<file path="config.mk">
export PLATFORM = asap7
export DESIGN_NAME = fifo_rd_drain
export DESIGN_NICKNAME = d
export VERILOG_FILES = /design/src/rtl/fifo_rd_drain.sv
export SDC_FILE = /design/constraint.sdc
export NUM_CORES = 1
export LEC_CHECK = 0
export BUFFER_PORTS_ARGS = -buffer_cell BUFx2_ASAP7_75t_R
export CAP_MARGIN = 10
export CORE_UTILIZATION = 56
export CORNER = TC
export DETAILED_ROUTE_END_ITERATION = 8
export GPL_TIMING_DRIVEN = 1
export PLACE_DENSITY_LB_ADDON = 0.25
export SYNTH_ARGS = -nofsm -noshare
export SYNTH_HDL_FRONTEND = slang
export SYNTH_SLANG_ARGS = --single-unit
</file>
<file path="constraint.sdc">
# times in ps, capacitances in fF
create_clock -name clk -period 330 [get_ports clk]
set_input_delay 99 -clock clk [delete_from_list [all_inputs] [get_ports clk]]
set_output_delay 99 -clock clk [all_outputs]
set_load 1 [all_outputs]
</file>
<file path="src/rtl/fifo_rd_drain.sv">
// Read-side drain controller: pulls words from a synchronous FIFO into a
// 2-entry output buffer and streams them out on valid/ready.
// Optional delivered-word counter is built when FIFO_RD_CNT_EN is defined.
module fifo_rd_drain #(
   parameter int DATA_W = 8,
   parameter int CNT_W  = 16
) (
   input  logic              clk,
   input  logic              rst,
   input  logic              enable,
   input  logic              empty,
   input  logic [DATA_W-1:0] rdata,
   output logic              rd_en,
   output logic [DATA_W-1:0] m_data,
   output logic              m_valid,
   input  logic              m_ready,
   output logic              busy
`ifdef FIFO_RD_CNT_EN
   ,
   output logic [CNT_W-1:0]  rd_cnt
`endif
);

   typedef enum logic [1:0] {
      IDLE,
      RUN,
      DRAIN
   } state_e;

   state_e            state_q, state_d;
   logic [1:0]        occ_q, occ_d;
   logic              infl_q, infl_d;
   logic [DATA_W-1:0] buf0_q, buf0_d;
   logic [DATA_W-1:0] buf1_q, buf1_d;

   logic              pop;
   logic [2:0]        fill;
   logic [DATA_W-1:0] head;
   logic [DATA_W-1:0] nxt1;

   // The landing word is visible in its arrival cycle, so an empty buffer
   // forwards rdata straight to the stream.
   assign head    = (occ_q != 2'd0) ? buf0_q : rdata;
   assign nxt1    = (occ_q == 2'd2) ? buf1_q : rdata;
   assign m_valid = (occ_q != 2'd0) || infl_q;
   assign m_data  = m_valid ? head : '0;
   assign pop     = m_valid && m_ready;
   assign fill    = {1'b0, occ_q} + {2'b00, infl_q};
   assign rd_en   = (state_q == RUN) && !empty
                 && (fill <= ({2'b00, pop} + 3'd1));
   assign busy    = (state_q != IDLE);

   // Next-state for the FSM and the output buffer.
   always_comb begin
      state_d = state_q;
      infl_d  = rd_en;
      occ_d   = occ_q + {1'b0, infl_q} - {1'b0, pop};
      buf0_d  = buf0_q;
      buf1_d  = buf1_q;
      if (infl_q || pop) begin
         buf0_d = pop ? nxt1  : head;
         buf1_d = pop ? rdata : nxt1;
      end
      unique case (state_q)
         IDLE: begin
            if (enable) state_d = RUN;
         end
         RUN: begin
            if (!enable) state_d = DRAIN;
         end
         DRAIN: begin
            if (enable) state_d = RUN;
            else if (occ_q == 2'd0 && !infl_q) state_d = IDLE;
         end
         default: state_d = IDLE;
      endcase
   end

   // State, occupancy and buffer registers.
   always_ff @(posedge clk or negedge rst) begin
      if (!rst) begin
         state_q <= IDLE;
         occ_q   <= 2'd0;
         infl_q  <= 1'b0;
         buf0_q  <= '0;
         buf1_q  <= '0;
      end else begin
         state_q <= state_d;
         occ_q   <= occ_d;
         infl_q  <= infl_d;
         buf0_q  <= buf0_d;
         buf1_q  <= buf1_d;
      end
   end

`ifdef FIFO_RD_CNT_EN
   logic [CNT_W-1:0] cnt_q, cnt_d;

   assign cnt_d  = cnt_q + {{(CNT_W-1){1'b0}}, pop};
   assign rd_cnt = cnt_q;

   // Delivered-word counter, wraps naturally.
   always_ff @(posedge clk or negedge rst) begin
      if (!rst) cnt_q <= '0;
      else      cnt_q <= cnt_d;
   end
`else
   logic unused_cfg;
   assign unused_cfg = (CNT_W > 0);
`endif

endmodule

</file>
<file path="asap7_excerpts/config.mk">
# Some lines of asap7/config.mk
# The design's config.mk overrides what is set with ?=.
export DONT_USE_CELLS          = *x1p*_ASAP7* *xp*_ASAP7*
export DONT_USE_CELLS          += SDF* ICG*
export MIN_ROUTING_LAYER       ?= M2
export MIN_CLK_ROUTING_LAYER   ?= M4
export MAX_ROUTING_LAYER       ?= M7
</file>
<file path="asap7_excerpts/tech.lef">
# Some lines of asap7/lef/asap7_tech_1x_201209.lef
LAYER M1
  TYPE ROUTING ;
  DIRECTION VERTICAL ;
  PITCH 0.036 ;
  WIDTH 0.018 ;
END M1
LAYER M2
  TYPE ROUTING ;
  DIRECTION HORIZONTAL ;
  WIDTH 0.018 ;
  PITCH 0.045 0.036 ;
END M2
LAYER M3
  TYPE ROUTING ;
  DIRECTION VERTICAL ;
  PITCH 0.036 ;
  WIDTH 0.018 ;
END M3
LAYER M4
  TYPE ROUTING ;
  DIRECTION HORIZONTAL ;
  PITCH 0.048 ;
  WIDTH 0.024 ;
END M4
LAYER M5
  TYPE ROUTING ;
  DIRECTION VERTICAL ;
  PITCH 0.048 ;
  WIDTH 0.024 ;
END M5
LAYER M6
  TYPE ROUTING ;
  DIRECTION HORIZONTAL ;
  PITCH 0.064 ;
  WIDTH 0.032 ;
END M6
LAYER M7
  TYPE ROUTING ;
  DIRECTION VERTICAL ;
  PITCH 0.064 ;
  WIDTH 0.032 ;
  TYPE ROUTING ;
  DIRECTION VERTICAL ;
END M7
# Some lines of asap7/lef/asap7sc7p5t_28_R_1x_220121a.lef
SITE asap7sc7p5t
  CLASS CORE ;
  SIZE 0.054 BY 0.270 ;
END asap7sc7p5t
</file>
<file path="asap7_excerpts/setRC.tcl">
# Some lines of asap7/setRC.tcl
# Resistance in kohm and capacitance in fF, per um of wire. Final timing uses extracted values instead.
set_layer_rc -layer M2 -resistance 4.62311E-02 -capacitance 1.84542E-01
set_layer_rc -layer M3 -resistance 3.63251E-02 -capacitance 1.53955E-01
set_layer_rc -layer M4 -resistance 2.03083E-02 -capacitance 1.89434E-01
set_layer_rc -layer M5 -resistance 1.93005E-02 -capacitance 1.71593E-01
set_layer_rc -layer M6 -resistance 1.18619E-02 -capacitance 1.76146E-01
set_layer_rc -layer M7 -resistance 1.25311E-02 -capacitance 1.47030E-01
set_wire_rc -signal -resistance 3.23151E-02 -capacitance 1.73323E-01
set_wire_rc -clock -resistance 5.13971E-02 -capacitance 1.44549E-01
</file>
<file path="asap7_excerpts/cells.lib">
/* Excerpt of the cell library that the flow read, with its values unchanged. Cells: for some kinds
   of gate, the type with the most total area after synthesis. Some cells of the worst setup path
   after synthesis are included. Some of that path's arcs have their delay table, in full. Where
   several tables fit an arc's edges, the slowest sets its delay; tables that set no delay on this
   path are left out. Further tables are examples, with their first few index points only. All files
   have the units and conditions of the first. Everything else is left out. */
/* asap7/lib/NLDM/asap7sc7p5t_AO_RVT_TT_nldm_211120.lib.gz */
library (asap7sc7p5t_AO_RVT_TT_nldm_211120) {
  delay_model : table_lookup;
  capacitive_load_unit (1,ff);
  leakage_power_unit : "1pW";
  time_unit : "1ps";
  voltage_unit : "1V";
  nom_temperature : 25;
  nom_voltage : 0.7;
  operating_conditions (PVT_0P7V_25C) {
    process : 1;
    temperature : 25;
    voltage : 0.7;
  }
  lu_table_template (delay_template_7x7_x1) {
    variable_1 : input_net_transition;
    variable_2 : total_output_net_capacitance;
  }
  power_lut_template (power_template_7x7_x1) {
    variable_1 : input_transition_time;
    variable_2 : total_output_net_capacitance;
  }
  cell (AO21x1_ASAP7_75t_R) {
    area : 0.08748;
    leakage_power () {
      value : 121.333;
    }
    pin (Y) {
      direction : output;
      function : "(A1 * A2) + (B)";
      max_capacitance : 46.08;
      internal_power () {
        related_pin : "B";
        when : "(!A1 * !A2)";
        rise_power (power_template_7x7_x1) {
          index_1 ("5, 10, 20");
          index_2 ("0.72, 1.44, 2.88");
          values ( \
            "0.101072, 0.105126, 0.108445", \
            "0.096912, 0.100737, 0.104178", \
            "0.092836, 0.0960597, 0.100402" \
          );
        }
      }
    }
    pin (A1) {
      direction : input;
      capacitance : 0.556025;
      rise_capacitance : 0.556025;
      fall_capacitance : 0.547479;
    }
    pin (A2) {
      direction : input;
      capacitance : 0.57002;
      rise_capacitance : 0.57002;
      fall_capacitance : 0.56961;
    }
    pin (B) {
      direction : input;
      capacitance : 0.570737;
      rise_capacitance : 0.56451;
      fall_capacitance : 0.570737;
    }
  }
  cell (AO22x1_ASAP7_75t_R) {
    area : 0.13122;
    pin (Y) {
      direction : output;
      function : "(A1 * A2) + (B1 * B2)";
      max_capacitance : 46.08;
      timing () {
        related_pin : "A2";
        timing_sense : positive_unate;
        timing_type : combinational;
        when : "(A1 * !B1 * B2)";
        cell_rise (delay_template_7x7_x1) {
          index_1 ("5, 10, 20, 40, 80, 160, 320");
          index_2 ("0.72, 1.44, 2.88, 5.76, 11.52, 23.04, 46.08");
          values ( \
            "21.4434, 25.0769, 31.4204, 43.1537, 66.0302, 111.507, 202.309", \
            "22.9466, 26.574, 32.9171, 44.655, 67.5359, 113.016, 203.82", \
            "26.2418, 29.8596, 36.2066, 47.9549, 70.8388, 116.329, 207.138", \
            "31.8018, 35.4712, 41.8559, 53.6247, 76.536, 122.041, 212.85", \
            "39.4461, 43.2104, 49.6956, 61.5817, 84.5814, 130.107, 220.925", \
            "49.8044, 53.8199, 60.4123, 72.3205, 95.351, 141.084, 231.898", \
            "63.2217, 67.6722, 74.704, 86.7974, 109.601, 155.272, 246.215" \
          );
        }
      }
    }
    pin (A1) {
      direction : input;
      capacitance : 0.373286;
      rise_capacitance : 0.373286;
      fall_capacitance : 0.372736;
    }
    pin (A2) {
      direction : input;
      capacitance : 0.408576;
      rise_capacitance : 0.404259;
      fall_capacitance : 0.408576;
    }
    pin (B1) {
      direction : input;
      capacitance : 0.396932;
      rise_capacitance : 0.396932;
      fall_capacitance : 0.391589;
    }
    pin (B2) {
      direction : input;
      capacitance : 0.423442;
      rise_capacitance : 0.423442;
      fall_capacitance : 0.423239;
    }
  }
}
/* asap7/lib/NLDM/asap7sc7p5t_SEQ_RVT_TT_nldm_220123.lib */
library (asap7sc7p5t_SEQ_RVT_TT_nldm_220123) {
  power_lut_template (passive_power_template_7x1) {
    variable_1 : input_transition_time;
  }
  cell (DFFASRHQNx1_ASAP7_75t_R) {
    area : 0.37908;
    leakage_power () {
      value : 288.555;
    }
    pin (QN) {
      direction : output;
      function : "IQN";
      max_capacitance : 46.08;
    }
    pin (CLK) {
      direction : input;
      capacitance : 0.462899;
      rise_capacitance : 0.462899;
      fall_capacitance : 0.461096;
      internal_power () {
        when : "(!D * !RESETN * !SETN * !QN)";
        rise_power (passive_power_template_7x1) {
          index_1 ("5, 10");
          values ( \
            "0.267014, 0.264108" \
          );
        }
      }
    }
    pin (D) {
      direction : input;
      capacitance : 0.561679;
      rise_capacitance : 0.561679;
      fall_capacitance : 0.558755;
    }
    pin (RESETN) {
      direction : input;
      capacitance : 0.73979;
      rise_capacitance : 0.73979;
      fall_capacitance : 0.737324;
    }
    pin (SETN) {
      direction : input;
      capacitance : 1.07945;
      rise_capacitance : 1.07724;
      fall_capacitance : 1.07945;
    }
    ff (IQN,IQNN) {
      clear : "!SETN";
      clocked_on : "CLK";
      next_state : "!D";
      preset : "!RESETN";
    }
  }
}
/* asap7/lib/NLDM/asap7sc7p5t_SIMPLE_RVT_TT_nldm_211120.lib.gz */
library (asap7sc7p5t_SIMPLE_RVT_TT_nldm_211120) {
  lu_table_template (delay_template_7x7_x1) {
    variable_1 : input_net_transition;
    variable_2 : total_output_net_capacitance;
  }
  cell (AND3x1_ASAP7_75t_R) {
    area : 0.08748;
    leakage_power () {
      value : 100.76;
    }
    pin (Y) {
      direction : output;
      function : "(A * B * C)";
      max_capacitance : 46.08;
      timing () {
        related_pin : "C";
        timing_sense : positive_unate;
        timing_type : combinational;
        cell_rise (delay_template_7x7_x1) {
          index_1 ("5, 10, 20, 40, 80, 160, 320");
          index_2 ("0.72, 1.44, 2.88, 5.76, 11.52, 23.04, 46.08");
          values ( \
            "23.3016, 27.0503, 33.5195, 45.324, 68.1895, 113.614, 204.341", \
            "24.2844, 28.0267, 34.4878, 46.3021, 69.1707, 114.61, 205.326", \
            "26.0358, 29.7683, 36.2138, 48.0218, 70.8849, 116.319, 207.043", \
            "28.9377, 32.7618, 39.3041, 51.1692, 74.0579, 119.489, 210.214", \
            "33.3822, 37.2865, 43.9505, 56.0574, 79.0223, 124.483, 215.224", \
            "39.6781, 43.7865, 50.6245, 62.7533, 85.8418, 131.498, 222.377", \
            "48.1156, 52.6303, 59.9047, 72.4038, 95.6326, 141.312, 232.267" \
          );
        }
      }
    }
    pin (A) {
      direction : input;
      capacitance : 0.589755;
      rise_capacitance : 0.589102;
      fall_capacitance : 0.589755;
    }
    pin (B) {
      direction : input;
      capacitance : 0.553015;
      rise_capacitance : 0.553015;
      fall_capacitance : 0.541101;
    }
    pin (C) {
      direction : input;
      capacitance : 0.55229;
      rise_capacitance : 0.55229;
      fall_capacitance : 0.539277;
    }
  }
}
</file>
## Word level (Yosys, flattened, before mapping)

Cells that the tools add are included.

| cells by class | value |
|---|---|
| multiplexer cells | 10 |
| equal/unequal tests | 6 |
| $add $sub $neg | 4 |
| reduce and logical (&&, ||, !) cells | 13 |
| order comparisons | 1 |

Operators by type and width:

| cell | number |
|---|---|
| 8-bit two-way mux | 5 |
| 2-bit two-way mux | 4 |
| 2-bit case mux with 3 select lines | 1 |
| 2-bit equality test (second input constant) | 2 |
| 1-bit logical AND | 4 |
| 2-bit logical NOT | 2 |
| 2-bit inequality test (second input constant) | 2 |
| 2-bit nonzero test | 2 |
| 2-bit by 1-bit adder with 3-bit output | 1 |
| 3-bit by 2-bit <= comparator with 1-bit output | 1 |
| 3-bit inequality test (second input constant) | 1 |
| 3-bit AND reduction | 1 |
| 1-bit by 1-bit adder with 2-bit output (second input constant) | 1 |
| 2-bit by 1-bit adder with 2-bit output | 1 |
| 2-bit by 1-bit equality test with 1-bit output (second input constant) | 1 |
| 1-bit logical NOT | 2 |
| 1-bit logical OR | 2 |
| 2-bit by 1-bit subtractor with 2-bit output | 1 |

| storage, ports and cells | value |
|---|---|
| input bits | 13 |
| logic and storage cells | 39 |
| bits in registers | 21 |
| output and inout port bits | 11 |

## Logic depth before layout (Yosys ltp)

| depth | value |
|---|---|
| depth after elaboration | 6 |
| gate-level depth with buffers | 6 |
| gate-level depth less buffers | 4 |

## Worst setup path after synthesis

No wires, ideal clock.

| path | value |
|---|---|
| path type | input port to output port |
| from | in m_ready |
| to | out rd_en |
| setup slack | 33.1 ps |
| buffers on the path | 1 |
| required time | 231.0 ps |
| data arrival time | 197.9 ps |
| cell stages on the path | 4 |
| path through | BUFx3 > OR2x2 > AO22x1 > AND3x1 |

| on the way | value |
|---|---|
| cells in the longest elaborated chain, start to end | 4 |

Ends and longest elaborated chain:

| item | line | RTL |
|---|---|---|
| start: declaration | 16 | `input logic m_ready,` |
| 1-bit logical AND | 47 | `assign pop = m_valid && m_ready;` |
| 1-bit by 1-bit adder with 2-bit output | 50 | `&& (fill <= ({2'b00, pop} + 3'd1));` |
| 3-bit by 2-bit <= comparator with 1-bit output | 50 |  |
| 1-bit logical AND | 50 |  |
| end: declaration | 13 | `output logic rd_en,` |

Every way passes these cells.

## Worst setup path after layout

| path | value |
|---|---|
| from | reg infl_q |
| to | out rd_en |

| on the way | value |
|---|---|
| cells in the longest elaborated chain, start to end | 5 |
| elaborated cells on any way between the ends | 6 |
| those cells by class | 2 x add/sub; 1 x order compare; 3 x reduce/logical |

Ends and longest elaborated chain:

| item | line | RTL |
|---|---|---|
| start: declaration | 32 | `logic infl_q, infl_d;` |
| start signal: assignment | 90 | `infl_q <= infl_d;` |
| 1-bit logical OR | 45 | `assign m_valid = (occ_q != 2'd0) \|\| infl_q;` |
| 1-bit logical AND | 47 |  |
| 1-bit by 1-bit adder with 2-bit output | 50 |  |
| 3-bit by 2-bit <= comparator with 1-bit output * | 50 |  |
| 1-bit logical AND * | 50 |  |

Every way passes the cells marked *; elsewhere a longest branch is shown, timed or not.

## Cells and area after synthesis, for the excerpt's cell types

Instances and area:

| cell type | number | total area (um^2) |
|---|---|---|
| DFFASRHQNx1 | 21 | 7.961 |
| AO21x1 | 27 | 2.362 |
| AND3x1 | 20 | 1.750 |
| AO22x1 | 1 | 0.131 |
| other types (20) | 68 | 6.269 |
| total | 137 | 18.473 |

## Slew, load and delay along the worst setup path after synthesis

No wires, ideal clock.

| launch | value |
|---|---|
| path type | input port to output port |
| input arrival | 99.0 ps |

Arcs:

| cell type | pins | transitions | input transition (ps) | fanout | output load (fF) | cell delay (ps) |
|---|---|---|---|---|---|---|
| BUFx3 | A->Y | rise->rise | 0.0 | 8 | 5.62 | 20.0 |
| OR2x2 | A->Y | rise->rise | 20.6 | 1 | 0.40 | 21.6 |
| AO22x1 | A2->Y | rise->rise | 7.0 | 2 | 1.69 | 26.8 |
| AND3x1 | C->Y | rise->rise | 21.5 | 2 | 1.56 | 30.5 |

| at the end point | value |
|---|---|
| data arrival time | 197.9 ps |
| required time | 231.0 ps |
| setup slack | 33.1 ps |

==> key figures <==
STA
  • Final critical-path share of the clock period: 99.5%
  • Number of hold violations in the final report: 0
  • Worst max-slew margin expressed relative to the limit: 73.3%
  • Minimum clock period: 328 ps
  • Setup-violating endpoint count in the final report: 0
  • Post-Route Hold Slack: 56.3 ps
  • Final setup margin: 1.51 ps
  • Actual transition at the worst max-transition pin: 85.5 ps
  • Maximum clock frequency: 3040 MHz
  • RSZ-0062 raised after global routing: true
  • Count of final max-slew check failures: 0
  • Worst setup skew after layout: 4.22 ps

Clocking
  • Depth of the CTS H-tree: 1
  • Root Buffer Master: BUFx2_ASAP7_75t_R
  • Hold-fix buffers at CTS: 0
  • Clock buffer depth: 2
  • Clock tree from TritonCTS: done
  • Total CTS buffers: 3
  • Clock Pin Slew Worst Setup and Hold Paths: 35 ps
  • Sink count of the clock tree: 21
  • Clock insertion delay at the later pin of the skew report: 46 ps

Worst hold path
  • Classification of the worst-slack hold path: in -> async

Layout
  • Final cell area excluding filler cells: 23.0 sq um
  • Core Util, Final: 75.1%
  • Number of diodes added for antenna fixing: 0
  • Share of cells above drive strength 1: 37.0%
  • Area growth syn-to-layout: 24.5%
  • Number of nets in the finished design: 203

Route
  • DRT iter0 DRCs: 23
  • Routed WL per cell: 1.50 um
  • Detailed-route DRC error count: 0
  • Vias per inst: 6.12
  • M4 Wirelength: 33 um
  • Number of antenna-violating nets in the routed design: 0
  • DRT M2 WL: 122 um
  • M3 WL: 169 um
  • Total number of vias: 1,402
  • Wirelength, routed: 343 um
  • Detailed-router iteration count before antenna repair: 2

Power
  • Part of the total power dissipated in sequential elements: 43.5%
  • Cell Int Power: 0.000156 W
  • Final total power: 0.000232 W
  • Switching share of power: 32.6%
  • Highest ir drop seen on vdd: 5940 uV
  • Standby leakage power: 17.4 nW
  • Relative contribution of the clock network to total power: 14.7%
  • Switching component of the power: 0.0000756 W
  • Combinational cell fraction of total power: 41.9%
  • PwrDens: 10,100 nW/um^2

Synth
  • Top-area cell type share of the netlist area: 43.1%
  • Most frequently used flop master after synthesis: DFFASRHQNx1_ASAP7_75t_R
  • Unique cell type count in the Yosys netlist: 24
  • Number of synthesized register bits: 21
  • Warnings, synthesis: 1
  • Largest cells by area after synthesis: DFFASRHQNx1_ASAP7_75t_R (43%), AO21x1_ASAP7_75t_R (13%), AND3x1_ASAP7_75t_R (9.5%), AO222x2_ASAP7_75t_R (6.6%), OA21x2_ASAP7_75t_R (6.1%)
  • Synthesized area: 18.5 sq um
  • Average instance area after synthesis: 0.135 sq um
  • Synthesized instance count: 137
  • Fraction of the yosys area taken by sequential cells: 43.1%
  • Leading cell type by number of instances after synthesis: AO21x1_ASAP7_75t_R
  • Async set-or-reset flop fraction in the synthesized netlist: 100%
  • Cell types with the highest counts after synthesis: AO21x1_ASAP7_75t_R (27), DFFASRHQNx1_ASAP7_75t_R (21), INVx1_ASAP7_75t_R (21)
  • Synth area leader: DFFASRHQNx1_ASAP7_75t_R

Global routing
  • Wire length of the first global-routing pass: 558 um
  • Number of global-route vias before repair: 1,264
  • Maximum number of pins on one net before global-route repair: 22
  • Global-route total usage across every layer: 7.15%
  • GRT Residual Overflow: 0

Place
  • Pre-CTS WS: 17.7 ps
  • Post-DP HPWL: 263 um
  • Area post-placement: 21.6 sq um
  • Count of buffers inserted at the top-level ports: 23
  • Placer's final routability congestion estimate: 0.522

Die
  • Core Rows: 20
  • Die extent in x: 7.74 um
  • DIE AREA: 60.0 sq um
  • I/O pin count: 24
  • Core Region: 30.6 sq um
  • Starting density of the core: 60.3%
  • Overall die height: 7.74 um

Flow run
  • MaxCap Viol Count: 0

Setup path
  • Required time worst endpoint: 231 ps
  • Crit path arrival time: 229 ps
  • Worst Path Max Fanout: 8
  • Element type at the critical path end: primary output
  • Startpoint type of the worst setup path: register
  • CP Class: reg -> out

Run status
  • Status: complete, no violations
placed cells by master (no fill, tap or decap), drive strengths merged:
cell type / instances
AND2: 5
AND3: 20
AO21: 28
AO22: 1
AO221: 1
AO222: 7
AOI21: 1
BUF: 39
DFFASRHQN: 21
INV: 23
NAND2: 5
NOR2: 3
OA21: 11
OAI21: 1
OR2: 1
TIEHI: 21
XOR2: 1
worst max-delay path, stage by stage (launching register included):
cell and delay [ps]:
DFFASRHQNx1_ASAP7_75t_R 67, BUFx6f_ASAP7_75t_R 26, OR2x2_ASAP7_75t_R 24, AO22x2_ASAP7_75t_R 28, AND3x1_ASAP7_75t_R 19, BUFx3_ASAP7_75t_R 19
through the flow:
step	TNS, ps	cells
6_report	0	229
5_1_grt	-29.9	229
3_5_place_dp	0	215
3_3_place_gp	0	215
4_1_cts	0	226
2_1_floorplan	0	157
sequential cells by signal, summed over array words and instances (netlist names):
| name | cells |
|---|---|
| buf1_q | 8 |
| buf0_q | 8 |
| state_q | 2 |
| infl_q | 1 |
| occ_q | 2 |
per-layer routing:
metal / GRT usage [%] / up-vias / share of wire, %
M4: 1.68 / 22 / 9.6
M7: 0 / - / 0
M1: - / 556 / -
M3: 14.0 / 91 / 49
M2: 16.5 / 733 / 36
M5: 2.93 / 0 / 5.2
M6: 0 / 0 / 0
cells by family after synthesis:
logic type,Yosys count,share of synthesized area (%)
AO/OA/AOI/OAI,50,28.8
XOR/XNOR,1,0.868
buffers and inverters,31,10.1
flip-flops,21,43.1
other,1,0.237
AND/OR/NAND/NOR,33,16.9
power by group through the flow:
stage / Clock, W / Combinational (W) / Sequential [W]
after detailed placement: 0 / 0.0000866 / 0.000105
after global routing: 0.0000369 / 0.000101 / 0.000102
after CTS: 0.0000344 / 0.0000943 / 0.000101
after global placement: 0 / 0.0000848 / 0.000105
final: 0.0000340 / 0.0000970 / 0.000101
after floorplan: 0 / 0.0000731 / 0.000103
final timing paths:
kind                                       start                     end  slack, ps  cells past startpoint
max in group asynchronous                    rst   buf0_q[4]$_DFFE_PN0P_        249                      1
min in group clk                          enable  state_q[0]$_DFFE_PN0P_         63                      2
setup / recovery                infl_q$_DFF_PN0_                   rd_en          2                      5
hold / removal                               rst   buf1_q[7]$_DFFE_PN0P_         56                      1
setup reg to reg              occ_q[0]$_DFF_PN0_   buf1_q[2]$_DFFE_PN0P_         80                      5
hold reg to reg            buf1_q[1]$_DFFE_PN0P_   buf1_q[1]$_DFFE_PN0P_         70                      2
what timing repair did:
item	4_1_cts	5_1_grt
setup buffers	7	2
resized for setup	1	2
hold endpoints to repair	0	0
endpoints found under the setup margin	9	10
pin swaps	1	1
gates cloned	0	1
final cells by class:
class	instances	area, sq um
multi-input combinational	85	8.70
sequential	21	7.96
inverter	23	1.04
clock buffer	4	0.292
tap	40	1.17
tie	21	0.919
timing repair buffer	35	2.93
fill	154	7.61
Power figures use the tool's default switching activity.
